--- src/rtl/eth_pkg.sv ---
// Shared definitions for the Ethernet header dispatch path: EtherType
// constants, VLAN tag identifiers, dispatch one-hot encodings, FSM states.
package eth_pkg;

  localparam logic [15:0] ETH_IPV4 = 16'h0800;
  localparam logic [15:0] ETH_IPV6 = 16'h86dd;
  localparam logic [15:0] TPID_Q   = 16'h8100;
  localparam logic [15:0] TPID_AD  = 16'h88a8;

  // one-hot {other, ipv6, ipv4}
  localparam logic [2:0] SEL_IPV4  = 3'b001;
  localparam logic [2:0] SEL_IPV6  = 3'b010;
  localparam logic [2:0] SEL_OTHER = 3'b100;

  typedef enum logic [2:0] {
    IDLE  = 3'd0,
    MAC   = 3'd1,
    TYPE  = 3'd2,
    TCI   = 3'd3,
    CLASS = 3'd4,
    DISP  = 3'd5,
    DRAIN = 3'd6
  } state_e;

endpackage

--- src/rtl/eth_type_decode.sv ---
// EtherType to one-hot class decode. Purely combinational so the caller
// decides when to register it (also used by the IPv6 extension walker).
module eth_type_decode
  import eth_pkg::*;
(
  input  logic [15:0] eth_type,
  output logic [2:0]  sel
);

  // anything not IPv4/IPv6 falls into the "other" bucket
  always_comb begin
    sel = SEL_OTHER;
    if (eth_type == ETH_IPV4) begin
      sel = SEL_IPV4;
    end else if (eth_type == ETH_IPV6) begin
      sel = SEL_IPV6;
    end
  end

endmodule

--- src/rtl/eth_hdr_dispatch.sv ---
// Ingress header sequencer: skips DA/SA, up to MAX_VLAN tags, captures the
// EtherType and hands one classified record per frame downstream.
//
// state | meaning
// IDLE  | waiting for a sop word (word 0 of DA)
// MAC   | consuming DA/SA words 1..5
// TYPE  | next word is a candidate EtherType or a tag TPID
// TCI   | discarding the TCI word of a skipped tag
// CLASS | input stalled, decoding the latched EtherType
// DISP  | record presented until out_ready
// DRAIN | discarding payload up to eop
module eth_hdr_dispatch #(
  parameter int          MAX_VLAN = 2,
  parameter logic [15:0] TPID_Q   = 16'h8100,
  parameter logic [15:0] TPID_AD  = 16'h88a8
) (
  input  logic        clk,
  input  logic        rst,
  input  logic [15:0] in_data,
  input  logic        in_valid,
  input  logic        in_sop,
  input  logic        in_eop,
  output logic        in_ready,
  output logic        out_valid,
  input  logic        out_ready,
  output logic [15:0] out_eth_type,
  output logic [1:0]  out_vlan_cnt,
  output logic [2:0]  out_sel,
  output logic        err_trunc
);

  import eth_pkg::*;

  localparam logic [2:0] MAX_VLAN_W = 3'(MAX_VLAN);
  localparam logic [2:0] LAST_MAC   = 3'd5;

  state_e      state_q, state_d;
  logic [2:0]  word_cnt_q, word_cnt_d;
  logic [1:0]  vlan_cnt_q, vlan_cnt_d;
  logic [15:0] eth_type_q, eth_type_d;
  logic [2:0]  sel_q, sel_d;
  logic        eop_type_q, eop_type_d;
  logic        err_q, err_d;

  logic [2:0]  dec_sel;
  logic        accept;
  logic        tag_room;
  logic        is_tag;

  eth_type_decode u_type_decode (
    .eth_type (eth_type_q),
    .sel      (dec_sel)
  );

  assign accept   = in_valid & in_ready;
  assign tag_room = ({1'b0, vlan_cnt_q} < MAX_VLAN_W);
  // a TPID beyond the tag budget is reported as the EtherType itself
  assign is_tag   = ((in_data == TPID_Q) || (in_data == TPID_AD)) && tag_room;

  // state and datapath registers
  always_ff @(posedge clk or negedge rst) begin
    if (!rst) begin
      state_q    <= IDLE;
      word_cnt_q <= 3'd0;
      vlan_cnt_q <= 2'd0;
      eth_type_q <= 16'h0000;
      sel_q      <= 3'b000;
      eop_type_q <= 1'b0;
      err_q      <= 1'b0;
    end else begin
      state_q    <= state_d;
      word_cnt_q <= word_cnt_d;
      vlan_cnt_q <= vlan_cnt_d;
      eth_type_q <= eth_type_d;
      sel_q      <= sel_d;
      eop_type_q <= eop_type_d;
      err_q      <= err_d;
    end
  end

  // next-state and datapath update; sop always wins and restarts the frame
  always_comb begin
    state_d    = state_q;
    word_cnt_d = word_cnt_q;
    vlan_cnt_d = vlan_cnt_q;
    eth_type_d = eth_type_q;
    sel_d      = sel_q;
    eop_type_d = eop_type_q;
    err_d      = 1'b0;

    case (state_q)
      IDLE: begin
        if (accept && in_sop) begin
          word_cnt_d = 3'd1;
          vlan_cnt_d = 2'd0;
          state_d    = MAC;
        end
      end

      MAC: begin
        if (accept) begin
          if (in_sop) begin
            err_d      = 1'b1;
            word_cnt_d = 3'd1;
            vlan_cnt_d = 2'd0;
            state_d    = MAC;
          end else if (in_eop) begin
            err_d   = 1'b1;
            state_d = IDLE;
          end else begin
            word_cnt_d = (word_cnt_q == 3'd7) ? word_cnt_q : word_cnt_q + 3'd1;
            if (word_cnt_q == LAST_MAC) begin
              state_d = TYPE;
            end
          end
        end
      end

      TYPE: begin
        if (accept) begin
          if (in_sop) begin
            err_d      = 1'b1;
            word_cnt_d = 3'd1;
            vlan_cnt_d = 2'd0;
            state_d    = MAC;
          end else if (is_tag) begin
            // a frame ending on a tag TPID never reached its EtherType
            if (in_eop) begin
              err_d   = 1'b1;
              state_d = IDLE;
            end else begin
              vlan_cnt_d = vlan_cnt_q + 2'd1;
              state_d    = TCI;
            end
          end else begin
            eth_type_d = in_data;
            eop_type_d = in_eop;
            state_d    = CLASS;
          end
        end
      end

      TCI: begin
        if (accept) begin
          if (in_sop) begin
            err_d      = 1'b1;
            word_cnt_d = 3'd1;
            vlan_cnt_d = 2'd0;
            state_d    = MAC;
          end else if (in_eop) begin
            err_d   = 1'b1;
            state_d = IDLE;
          end else begin
            state_d = TYPE;
          end
        end
      end

      CLASS: begin
        sel_d   = dec_sel;
        state_d = DISP;
      end

      DISP: begin
        if (out_ready) begin
          state_d = eop_type_q ? IDLE : DRAIN;
        end
      end

      DRAIN: begin
        if (accept) begin
          if (in_sop) begin
            word_cnt_d = 3'd1;
            vlan_cnt_d = 2'd0;
            state_d    = MAC;
          end else if (in_eop) begin
            state_d = IDLE;
          end
        end
      end

      default: begin
        state_d = IDLE;
      end
    endcase
  end

  // handshake outputs decoded from the registered state only
  always_comb begin
    in_ready  = 1'b1;
    out_valid = 1'b0;
    case (state_q)
      CLASS: begin
        in_ready = 1'b0;
      end
      DISP: begin
        in_ready  = 1'b0;
        out_valid = 1'b1;
      end
      default: begin
        in_ready  = 1'b1;
        out_valid = 1'b0;
      end
    endcase
  end

  assign out_eth_type = eth_type_q;
  assign out_vlan_cnt = vlan_cnt_q;
  assign out_sel      = sel_q;
  assign err_trunc    = err_q;

endmodule

--- config.mk ---
export PLATFORM = ihp-sg13g2
export DESIGN_NAME = eth_hdr_dispatch
export DESIGN_NICKNAME = d
export VERILOG_FILES = /design/src/rtl/eth_pkg.sv /design/src/rtl/eth_type_decode.sv /design/src/rtl/eth_hdr_dispatch.sv
export SDC_FILE = /design/constraint.sdc
export NUM_CORES = 1
export LEC_CHECK = 0
export BUFFER_PORTS_ARGS = -buffer_cell sg13g2_buf_2
export CAP_MARGIN = 25
export CELL_PAD_IN_SITES_DETAIL_PLACEMENT = 0
export CELL_PAD_IN_SITES_GLOBAL_PLACEMENT = 1
export CORE_MARGIN = 35
export CORE_UTILIZATION = 45
export CTS_BUF_LIST = sg13g2_buf_8 sg13g2_buf_16
export DETAILED_ROUTE_END_ITERATION = 8
export PLACE_DENSITY_LB_ADDON = 0.1
export SLEW_MARGIN = 10
export SYNTH_ARGS = -nofsm -noshare
export SYNTH_HDL_FRONTEND = slang
export SYNTH_SLANG_ARGS = --single-unit
--- constraint.sdc ---
create_clock -name clk -period 3.15 [get_ports clk]
set_input_delay 0.1575 -clock clk [delete_from_list [all_inputs] [get_ports clk]]
set_output_delay 0.1575 -clock clk [all_outputs]
set_load 0.01 [all_outputs]
==> results.md, run 1 <==
* Total congestion overflow after global routing at 0
* R2R depth at 7
* Drt pass-1 iters at 4
* Synthesized area per cell at about 19 um^2
* Clock latency on the worst-skew pair at 170 ps
* Cell Rows at 20
* Placed wire-length estimate at between 5000 and 6000 um
* Start of the worst register-to-register path: state_q[1]
* CTS tree: done
* Clock Pin Slew Worst Setup and Hold Paths at ~20 ps
* Cells traversed along the worst timing path: nand2b_2, nor3_2, nor2b_2, and3_1, buf_1, buf_1, mux2_2
* Global placer's final weighted congestion at 0.5458
* Reg-to-reg slack, setup at around 1500 ps
* Setup Slack @ Placement at 1481 ps
* Die extent in y at 149.0 um
* # H-tree levels at 3
* Fraction of layout cells with a size suffix above 1 at between 30% and 40%
* TAP cells at 0
* Worst slew margin relative to its limit at 88.97%
* F_max at between 500 and 600 MHz
* Number of buffers added by the clock tree synthesis step at 9
* Worst hold path type: in2reg
* Buffers on Ports at 45
* Max Slew Vio Count at 0
* Endpoint required time on the critical path at 3200 ps
* Post-Layout Inst Area at 3397 um^2
* Endpoints failing setup at 0
* Hold path depth at 2
* Vias in the first global route at 1,417
* Worst Path Class, Setup: reg2reg
* Post-route ant nets at 0
* Number of hold violations in the final report at 0
* Number of nets in the final layout at 231
* Clock Skews at 2.356 ps
* Maximum buffer depth of the clock tree at 2
* Reg2reg end: out_eth_type[1]
* Number of hold-repair buffers added at the cts stage at 0
* Share of the clock period used by the worst path at 53.20%
* Area contributors post-synth: dfrbpq_1 (51%), mux2_1 (7.8%), mux2_2 (5.0%)
* Slowest stage cell, crit path: dfrbpq_1
* Master cell of the clock root buffer: buf_8
* Status: complete, no violations
* I/O pin total at 46
* Instance area after placement at 3168 um^2
* Post-synthesis cell type with the largest combined area: dfrbpq_1
* Count of routing violations after the opening detailed-route iteration at 119
* Core region area at 5951 um^2
* Total routed wirelength at 6449 um
* Post-route worst setup slack at 1474 ps
* Number of filler instances in the final layout at 339
* Wire length of the first global-routing pass at ~9400 um
* Worst hold endpoint: out_eth_type[10]
* Unrepaired setup endpoints after global routing: false
* Power density over the cells at 435.8 nW/um^2
* Register bit count reported by yosys at 29
* Die X-Extent at roughly 150 um
* Drt wl/cell at 30.71 um
* Non-filler instance count after layout at 210
* Total power consumption of the routed design at 1.480 mW
* # clock sinks at 29
* Register area share after synthesis at 50.58%
* Yosys warns at 1
* Number of max-fanout violations in the final report at 0
* Leak pwr at 178.9 nW
* Library cell appearing most often on the critical path: buf_1
* Die area at 22,200 um^2
* Total instance count after detailed placement at 198
* Number of max-cap violations at 0
* Min Tclk post-route at 1676 ps
* Final setup TNS at 0 ps
* Cell area after technology mapping at ~2800 um^2
* Buffers inserted during post-CTS setup optimization at 0
* Worst-case vdd ir drop at 0.003385 V
* Gates resized, CTS repair at 0
* Slew of the pin with the lowest slew margin at 276.5 ps
* Nature of the critical path startpoint: flop
* Crit path capture type: flop
* Maximum number of pins on one net before global-route repair at 9
* Area added between synthesis and finish at 20.93%
* Number of cells produced by synthesis at 149
* Maximum single-stage delay on the critical path at between 200 and 300 ps
* Global-route usage over all layers at 3.991%
* Antenna violations before repair at 0
* Number of unique standard cell types used by synthesis at 28
* Top cell type's share of synthesized area at 50.58%
* Vias per cell at 6.152
* Worst-path maximum fanout at 8
* Post-Synthesis Net Count at 171
* Starting density of the core at 47.20%
* Data arrival time of the critical path at approximately 1700 ps
* Remaining design rule violation count at 0
* Launch instance of the worst min-delay path: in_data[10]
* Antenna diode count at 0
* Count of vias placed by the detailed router at around 1,300
## flip-flops by register name, indices dropped and copies added, names as in the netlist
name / cells
eop_type_q: 1
err_trunc: 1
out_eth_type: 16
out_sel: 3
out_vlan_cnt: 2
state_q: 3
word_cnt_q: 3
## synthesized netlist by cell type (all sizes together)
library cell	count
a21oi	10
nor4	7
nand4	7
or4	1
nor3	4
a22oi	1
nand2b	9
and3	1
buf	6
o21ai	12
nor2	10
nand2	5
nand3	3
inv	4
a21o	6
dfrbpq	29
and2	2
nand3b	1
nor2b	12
mux2	19
## per-layer routing
metal   global-route usage, %  wire [um]
Metal2                  9.403       3363
Metal3                  6.817       3022
Metal4                      0         63
Metal5                      0          0
## logic make-up after synthesis
| kind of cell | count (synthesis) | share of synthesized area [%] |
|---|---|---|
| AND/OR/NAND/NOR | 62 | 21.19 |
| AO/OA/AOI/OAI | 29 | 10.40 |
| flip-flops | 29 | 50.58 |
| multiplexers | 19 | 12.73 |
| buffers and inverters | 10 | 5.103 |
## critical path, delay by kind of cell, from the launching register on
kind / cells / cell delay (ps)
buf+inv: 2 / 460
simple gates: 4 / 610
flops: 1 / 250
mux: 1 / 230
## cells in the final DEF (no fill, tap or decap), drive strengths merged
| cell type | netlist | final |
|---|---|---|
| nor2 | 10 | 10 |
| nand2b | 9 | 9 |
| nand4 | 7 | 7 |
| buf | 6 | 64 |
| and2 | 2 | 2 |
| nand2 | 5 | 5 |
| a22oi | 1 | 1 |
| dfrbpq | 29 | 29 |
| and3 | 1 | 1 |
| a21o | 6 | 6 |
| mux2 | 19 | 19 |
| inv | 4 | 7 |
| nor4 | 7 | 7 |
| o21ai | 12 | 12 |
| nand3b | 1 | 1 |
| nor3 | 4 | 4 |
| or4 | 1 | 1 |
| nand3 | 3 | 3 |
| nor2b | 12 | 12 |
| a21oi | 10 | 10 |
## metrics by stage
stage / util, % / hold slack [ps]
floorplan: - / 254.5
global placement: 53.23 / 297.6
detailed placement: 53.23 / 300.7
CTS: 57.07 / 180.6
global route: 57.07 / 182.2
finish: 57.07 / 188.6
## power by group
part	internal, mW	switching (mW)	total [mW]
registers	0.705	0.0841	0.789
logic	0.200	0.172	0.372
clock network	0.212	0.107	0.319
## final cells by class
cell class              instances  area, um^2  area share (%)
clock buffers                   9       212.3           6.250
clock inverters                 3       16.33          0.4808
inverters                       4       21.77          0.6410
multi-input cells             110        1245           36.65
flip-flops and latches         29        1421           41.83
repair buffers                 55       480.8           14.16
## worst max path at each step
stage / startpoint / to / slack, ps / cells after the start
2_1_floorplan: state_q[0] / out_eth_type[11] / 1940 / 8
3_3_place_gp: state_q[1] / out_eth_type[1] / 1560 / 7
3_5_place_dp: state_q[1] / out_eth_type[1] / 1480 / 7
4_1_cts: state_q[1] / out_eth_type[15] / 1470 / 7
5_1_grt: state_q[1] / out_eth_type[15] / 1390 / 7
6_report: state_q[1] / out_eth_type[1] / 1470 / 7
Note: power is estimated with default switching activity, not from simulation.
==> run 2: changes to the inputs <==
- CORE_UTILIZATION: 45 -> 38
- clock period: 3.15 -> 1.4 ns (I/O delays scaled with it)
==> results.md, run 2 (synthesized netlist as in run 1, its figures left out) <==
* Total congestion overflow after global routing at 0 (unchanged)
* Combined area of the multi-input logic cells at 1245 um^2 (unchanged)
* Vias in the first global route at 1,382 (was 1,417)
* Number of nets in the final layout at 234 (was 231)
* Cell-internal power at 2.522 mW (was 1.116 mW)
* Power density over the cells at 979.4 nW/um^2 (was 435.8 nW/um^2)
* Max Slew Vio Count at 0 (unchanged)
* Die X-Extent at 156.0 um (was 149.0 um)
* Vias per cell at 5.869 (was 6.152)
* Metal4 routing resource usage after global routing at 0% (unchanged)
* Die area at 24,330 um^2 (was 22,200 um^2)
* Storage cell area at 1421 um^2 (unchanged)
* CTS tree: done (unchanged)
* Slew of the pin with the lowest slew margin at 238.3 ps (was 276.5 ps)
* Metal2 track utilization from global routing at 8.986% (was 9.403%)
* Buffers inserted during post-CTS setup optimization at 0 (unchanged)
* Launch point of the worst path: state_q[1] (unchanged)
* Drt wl/cell at 31.34 um (was 30.71 um)
* Data arrival time of the critical path at 1290 ps (was 1720 ps)
* Buffers on Ports at 45 (unchanged)
* GR peak layer: Metal2 (unchanged)
* Worst slew margin relative to its limit at 90.50% (was 88.97%)
* Clock latency on the worst-skew pair at 170 ps (about the same)
* Final core occ at 47.89% (was 57.07%)
* Number of buffers added by the clock tree synthesis step at 9 (unchanged)
* Commonest non-fill, non-tap cells in the layout: buf_2 (47), dfrbpq_1 (29), mux2_1 (12), o21ai_1 (12) (was buf_2 (45), dfrbpq_1 (29), mux2_1 (12), o21ai_1 (12), nor2b_1 (11))
* Number of hold-repair buffers added at the cts stage at 0 (unchanged)
* Share of the clock period used by the worst path at 89.21% (was 53.20%)
* Metal3 usage at 6.511% (was 6.817%)
* Slowest stage cell, crit path: dfrbpq_1 (unchanged)
* Final setup TNS at 0 ps (unchanged)
* R2R depth at 6 (was 7)
* Hold path depth at 2 (unchanged)
* Worst Path Class, Setup: reg2reg (unchanged)
* Switch Pwr at 0.8294 mW (was 0.3637 mW)
* Drt pass-1 iters at 4 (unchanged)
* Number of filler instances in the final layout at 429 (was 339)
* Start of the worst register-to-register path: state_q[1] (unchanged)
* Number of max-fanout violations in the final report at 0 (unchanged)
* Fraction of layout cells with a size suffix above 1 at 31.92% (was 31.43%)
* Min Tclk post-route at 1249 ps (was 1676 ps)
* Status: complete, no violations (unchanged)
* Number of max-cap violations at 0 (unchanged)
* Leak pwr at 251.8 nW (was 178.9 nW)
* Starting density of the core at 39.31% (was 47.20%)
* Remaining design rule violation count at 0 (unchanged)
* Global-route usage over all layers at 3.812% (was 3.991%)
* Number of hold violations in the final report at 0 (unchanged)
* TAP cells at 0 (unchanged)
* Endpoints failing setup at 0 (unchanged)
* Maximum single-stage delay on the critical path at 230 ps (was 250 ps)
* F_max at 800.7 MHz (was 596.7 MHz)
* I/O pin total at 46 (unchanged)
* Combinational share of power at 25.6% (was 25.1%)
* Register share of total power at 52.9% (was 53.3%)
* Unrepaired setup endpoints after global routing: false (unchanged)
* Gates resized, CTS repair at 0 (unchanged)
* Cell Rows at 22 (was 20)
* Part of the total power dissipated in the clock network at 21.6% (about the same)
* Maximum buffer depth of the clock tree at 2 (unchanged)
* Launch instance of the worst min-delay path: in_data[13] (was in_data[10])
* Cells traversed along the worst timing path: nand2b_2, nor3_2, nor2b_2, and3_1, buf_2, mux2_2 (was nand2b_2, nor3_2, nor2b_2, and3_1, buf_1, buf_1, mux2_2)
* Nature of the critical path startpoint: flop (unchanged)
* Worst-path maximum fanout at 8 (unchanged)
* Sw Ratio at 24.75% (was 24.57%)
* # clock sinks at 29 (unchanged)
* Clock Skews at 2.605 ps (was 2.356 ps)
* Post-route ant nets at 0 (unchanged)
* Antenna violations before repair at 0 (unchanged)
* Max reg flops at 16 (unchanged)
* # H-tree levels at 3 (unchanged)
* Count of vias placed by the detailed router at 1,250 (was 1,292)
* Area added between synthesis and finish at 21.83% (was 20.93%)
* Most frequent standard cell in the layout excluding fill and tap cells: buf_2 (unchanged)
* Count of routing violations after the opening detailed-route iteration at 71 (was 119)
* Total routed wirelength at 6675 um (was 6449 um)
* Wire length of the first global-routing pass at 9828 um (was 9388 um)
* Crit path capture type: flop (unchanged)
* Endpoint required time on the critical path at 1440 ps (was 3200 ps)
* Worst-case vdd ir drop at 0.006346 V (was 0.003385 V)
* Core region area at 7145 um^2 (was 5951 um^2)
* Clock Pin Slew Worst Setup and Hold Paths at 20 ps (about the same)
* Antenna diode count at 0 (unchanged)
* Total power consumption of the routed design at 3.351 mW (was 1.480 mW)
* Maximum number of pins on one net before global-route repair at 9 (unchanged)
* Placed wire-length estimate at 5501 um (was 5320 um)
* Global placer's final weighted congestion at 0.5161 (was 0.5458)
* Master cell of the clock root buffer: buf_8 (unchanged)
* Die extent in y at 156.0 um (was 149.0 um)
* Worst hold path type: in2reg (unchanged)
==> run 2: cell count changes in the layout (fill, tap and decap cells not counted), sizes merged <==
cell / before / now
buf: 64 / 67
==> run 2: worst paths after layout <==
kind	to	slack, ps
setup / recovery	out_eth_type[3]	150
hold / removal	out_eth_type[13]	100
setup reg to reg	out_eth_type[3]	150
hold reg to reg	out_sel[2]	310
max in group asynchronous	out_sel[0]	940
min in group asynchronous	out_eth_type[1]	150
==> run 2: area by class of cell <==
class	instances	area share (%)
clock inverter	3	0.4772
inverter	4	0.6363
sequential	29	41.52
clock buffer	9	6.204
timing repair buffer	58	14.79
multi-input combinational	110	36.37
==> run 2: metal layers <==
metal   vias up  wire length [um]
Metal1      686                 -
Metal2      560              3511
Metal3        4              3120
Metal4        0                43
Metal5        -                 0
==> run 2: critical path, delay by kind of cell, from the launching register on <==
| family | cells | cell delay (ps) |
|---|---|---|
| DFF | 1 | 230 |
| muxes | 1 | 210 |
| buffers and inverters | 1 | 170 |
| and+or+nand+nor | 4 | 530 |
==> run 2: stage by stage <==
| step | instance area, um^2 | setup WS [ps] | instances | hold WS [ps] |
|---|---|---|---|---|
| after global placement | 3193 | 183.0 | 201 | 270.5 |
| after floorplan | 2809 | 189.6 | 149 | 167.0 |
| final | 3422 | 151.0 | 213 | 104.6 |
| after CTS | 3422 | 139.6 | 213 | 91.96 |
| after detailed placement | 3193 | 145.4 | 201 | 273.3 |
| after global routing | 3422 | 66.88 | 213 | 92.34 |
==> run 2: power by group through the flow <==
stage / clock network (mW) / registers (mW) / logic [mW]
CTS: 0.738 / 1.78 / 0.875
global placement: 0 / 1.77 / 0.869
global route: 0.768 / 1.81 / 0.946
floorplan: 0 / 1.78 / 0.500
detailed placement: 0 / 1.78 / 0.872
finish: 0.723 / 1.77 / 0.857
==> run 3: changes to the inputs <==
- BUFFER_PORTS_ARGS: -buffer_cell sg13g2_buf_2 -> -buffer_cell sg13g2_buf_4
- HOLD_SLACK_MARGIN: unset -> 0.12
==> results.md, run 3 (synthesized netlist as in run 1, its figures left out) <==
* Count of buffering cells on the critical path with inverters included at 3 (was 1)
* Die area at 24,330 um^2 (unchanged)
* Clock Skews at 2.136 ps (was 2.605 ps)
* Worst Path Class, Setup: in2reg (was reg2reg)
* Reg2reg end: out_eth_type[1] (was out_eth_type[3])
* # clock sinks at 29 (unchanged)
* Unrepaired setup endpoints after global routing: false (unchanged)
* Number of max-fanout violations in the final report at 0 (unchanged)
* Metal4 WL post-DR at 73 um (was 43 um)
* Wire length of the first global-routing pass at 9885 um (was 9828 um)
* Launch instance of the worst min-delay path: in_data[5] (was in_data[13])
* Remaining design rule violation count at 0 (unchanged)
* Clock Pin Slew Worst Setup and Hold Paths at 20 ps (about the same)
* Number of buffers added by the clock tree synthesis step at 9 (unchanged)
* Antenna diode count at 0 (unchanged)
* Vias per cell at 5.814 (was 5.869)
* TAP cells at 0 (unchanged)
* Worst hold path type: in2reg (unchanged)
* Global-route usage over all layers at 3.767% (was 3.812%)
* Clock latency on the worst-skew pair at 170 ps (about the same)
* Combined area of the multi-input logic cells at 1245 um^2 (unchanged)
* Metal2 wire length at 3754 um (was 3511 um)
* Hold path depth at 2 (unchanged)
* Starting density of the core at 39.31% (unchanged)
* Buffers on Ports at 45 (unchanged)
* Area added between synthesis and finish at 40.96% (was 21.83%)
* Number of max-cap violations at 0 (unchanged)
* Total congestion overflow after global routing at 0 (unchanged)
* Count of vias placed by the detailed router at 1,343 (was 1,250)
* Count of routing violations after the opening detailed-route iteration at 96 (was 71)
* Drt pass-1 iters at 4 (unchanged)
* Cells traversed along the worst timing path: dlygate4sd3_1, buf_4, nor2b_1, nand4_1, a21oi_2, nor2b_2, and3_2, buf_2, mux2_2 (was nand2b_2, nor3_2, nor2b_2, and3_1, buf_2, mux2_2)
* Post-route worst setup slack at 57.77 ps (was 151.0 ps)
* Share of the clock period used by the worst path at 95.87% (was 89.21%)
* Worst-path maximum fanout at 6 (was 8)
* Number of nets in the final layout at 252 (was 234)
* Launch point of the worst path: in_data[3] (was state_q[1])
* Data arrival time of the critical path at 1390 ps (was 1290 ps)
* Power density over the cells at 883.6 nW/um^2 (was 979.4 nW/um^2)
* Antenna violations before repair at 0 (unchanged)
* Number of hold violations in the final report at 0 (unchanged)
* F_max at 745.0 MHz (was 800.7 MHz)
* Slowest stage cell, crit path: dlygate4sd3_1 (was dfrbpq_1)
* Drt wl/cell at 29.48 um (was 31.34 um)
* Max Slew Vio Count at 0 (unchanged)
* Core region area at 7145 um^2 (unchanged)
* Nature of the critical path startpoint: input pin (was flop)
* Max reg flops at 16 (unchanged)
* Sum of Metal3 wire segment lengths after detailed routing at 2983 um (was 3120 um)
* Maximum single-stage delay on the critical path at 360 ps (was 230 ps)
* Total routed wirelength at 6811 um (was 6675 um)
* Worst slew margin relative to its limit at 90.83% (was 90.50%)
* R2R depth at 6 (unchanged)
* Endpoint required time on the critical path at 1450 ps (was 1440 ps)
* Commonest non-fill, non-tap cells in the layout: buf_4 (46), dfrbpq_1 (29), dlygate4sd3_1 (17) (was buf_2 (47), dfrbpq_1 (29), mux2_1 (12), o21ai_1 (12))
* Fraction of layout cells with a size suffix above 1 at 30.30% (was 31.92%)
* Number of filler instances in the final layout at 397 (was 429)
* Global placer's final weighted congestion at 0.5209 (was 0.5161)
* CTS tree: done (unchanged)
* # H-tree levels at 3 (unchanged)
* Storage cell area at 1421 um^2 (unchanged)
* Setup Slack @ Placement at 146.8 ps (was 145.4 ps)
* Master cell of the clock root buffer: buf_8 (unchanged)
* Final setup TNS at 0 ps (unchanged)
* Maximum buffer depth of the clock tree at 2 (unchanged)
* Die X-Extent at 156.0 um (unchanged)
* Post-route ant nets at 0 (unchanged)
* Most frequent standard cell in the layout excluding fill and tap cells: buf_4 (was buf_2)
* Slew of the pin with the lowest slew margin at 229.9 ps (was 238.3 ps)
* Endpoints failing setup at 0 (unchanged)
* Status: complete, no violations (unchanged)
* Placed wire-length estimate at 5489 um (was 5501 um)
* Worst-case vdd ir drop at 0.004841 V (was 0.006346 V)
* Maximum number of pins on one net before global-route repair at 9 (unchanged)
* Start of the worst register-to-register path: state_q[0] (was state_q[1])
* Vias in the first global route at 1,458 (was 1,382)
* Reg-to-reg slack, setup at 170 ps (was 150 ps)
* Worst hold endpoint: out_eth_type[5] (was out_eth_type[13])
* I/O pin total at 46 (unchanged)
* Die extent in y at 156.0 um (unchanged)
* Delay-heaviest family, CP: buffers and inverters (was simple AND/OR/NAND/NOR gates)
* Leak pwr at 231.2 nW (was 251.8 nW)
* Min Tclk post-route at 1342 ps (was 1249 ps)
* Cell Rows at 22 (unchanged)
* Crit path capture type: flop (unchanged)
run 3: cell count changes in the layout (fill, tap and decap cells not counted):
cell and change:
buf_4 +46, dlygate4sd3_1 +17, and3_1 -1, and3_2 +1, buf_2 -45
run 3: timing repair:
action                     in CTS  in global routing
setup endpoints to repair       0                 15
resized for setup               0                  2
hold buffers                   17                  0
setup buffers                   0                  1
hold endpoints to repair       21                  0
run 3: metrics by stage:
step | cell area, um^2 | std cells | hold slack, ps | utilization, % | power (mW)
2_1_floorplan | 2809 | 149 | 167.0 | - | 2.282
3_3_place_gp | 3440 | 201 | 271.9 | 48.15 | 2.766
3_5_place_dp | 3440 | 201 | 268.5 | 48.15 | 2.783
4_1_cts | 3946 | 230 | 120.8 | 55.23 | 3.537
5_1_grt | 3959 | 231 | 122.1 | 55.41 | 3.674
6_report | 3959 | 231 | 128.6 | 55.41 | 3.498
run 3: power breakdown:
group / total (mW) / internal (mW) / switching (mW)
clock: 0.715 / 0.476 / 0.239
sequential: 1.78 / 1.59 / 0.189
combinational: 1.01 / 0.602 / 0.405
total: 3.50 / 2.66 / 0.834
run 3: worst max path at each step:
stage                           end  slack (ps)  cells after the start
finish              out_eth_type[1]          60                      9
global route        out_eth_type[1]           2                      9
CTS                 out_eth_type[0]          30                      9
detailed placement  out_eth_type[4]         150                      6
global placement    out_eth_type[0]         170                      8
floorplan           out_eth_type[7]         190                      8
run 3: cell type report:
cell class / count / share of cell area, %
sequential: 29 / 35.88
multi-input combinational: 110 / 31.44
timing repair buffer: 76 / 26.35
clock buffer: 9 / 5.362
inverter: 4 / 0.5500
clock inverter: 3 / 0.4125
run 3: routing by layer:
metal   global-route usage, %  part of all wire [%]  vias to the layer above
Metal1                      -                     -                      722
Metal2                  9.225                    55                      607
Metal5                      0                     0                        -
Metal3                  6.164                    44                       14
Metal4                      0                   1.1                        0
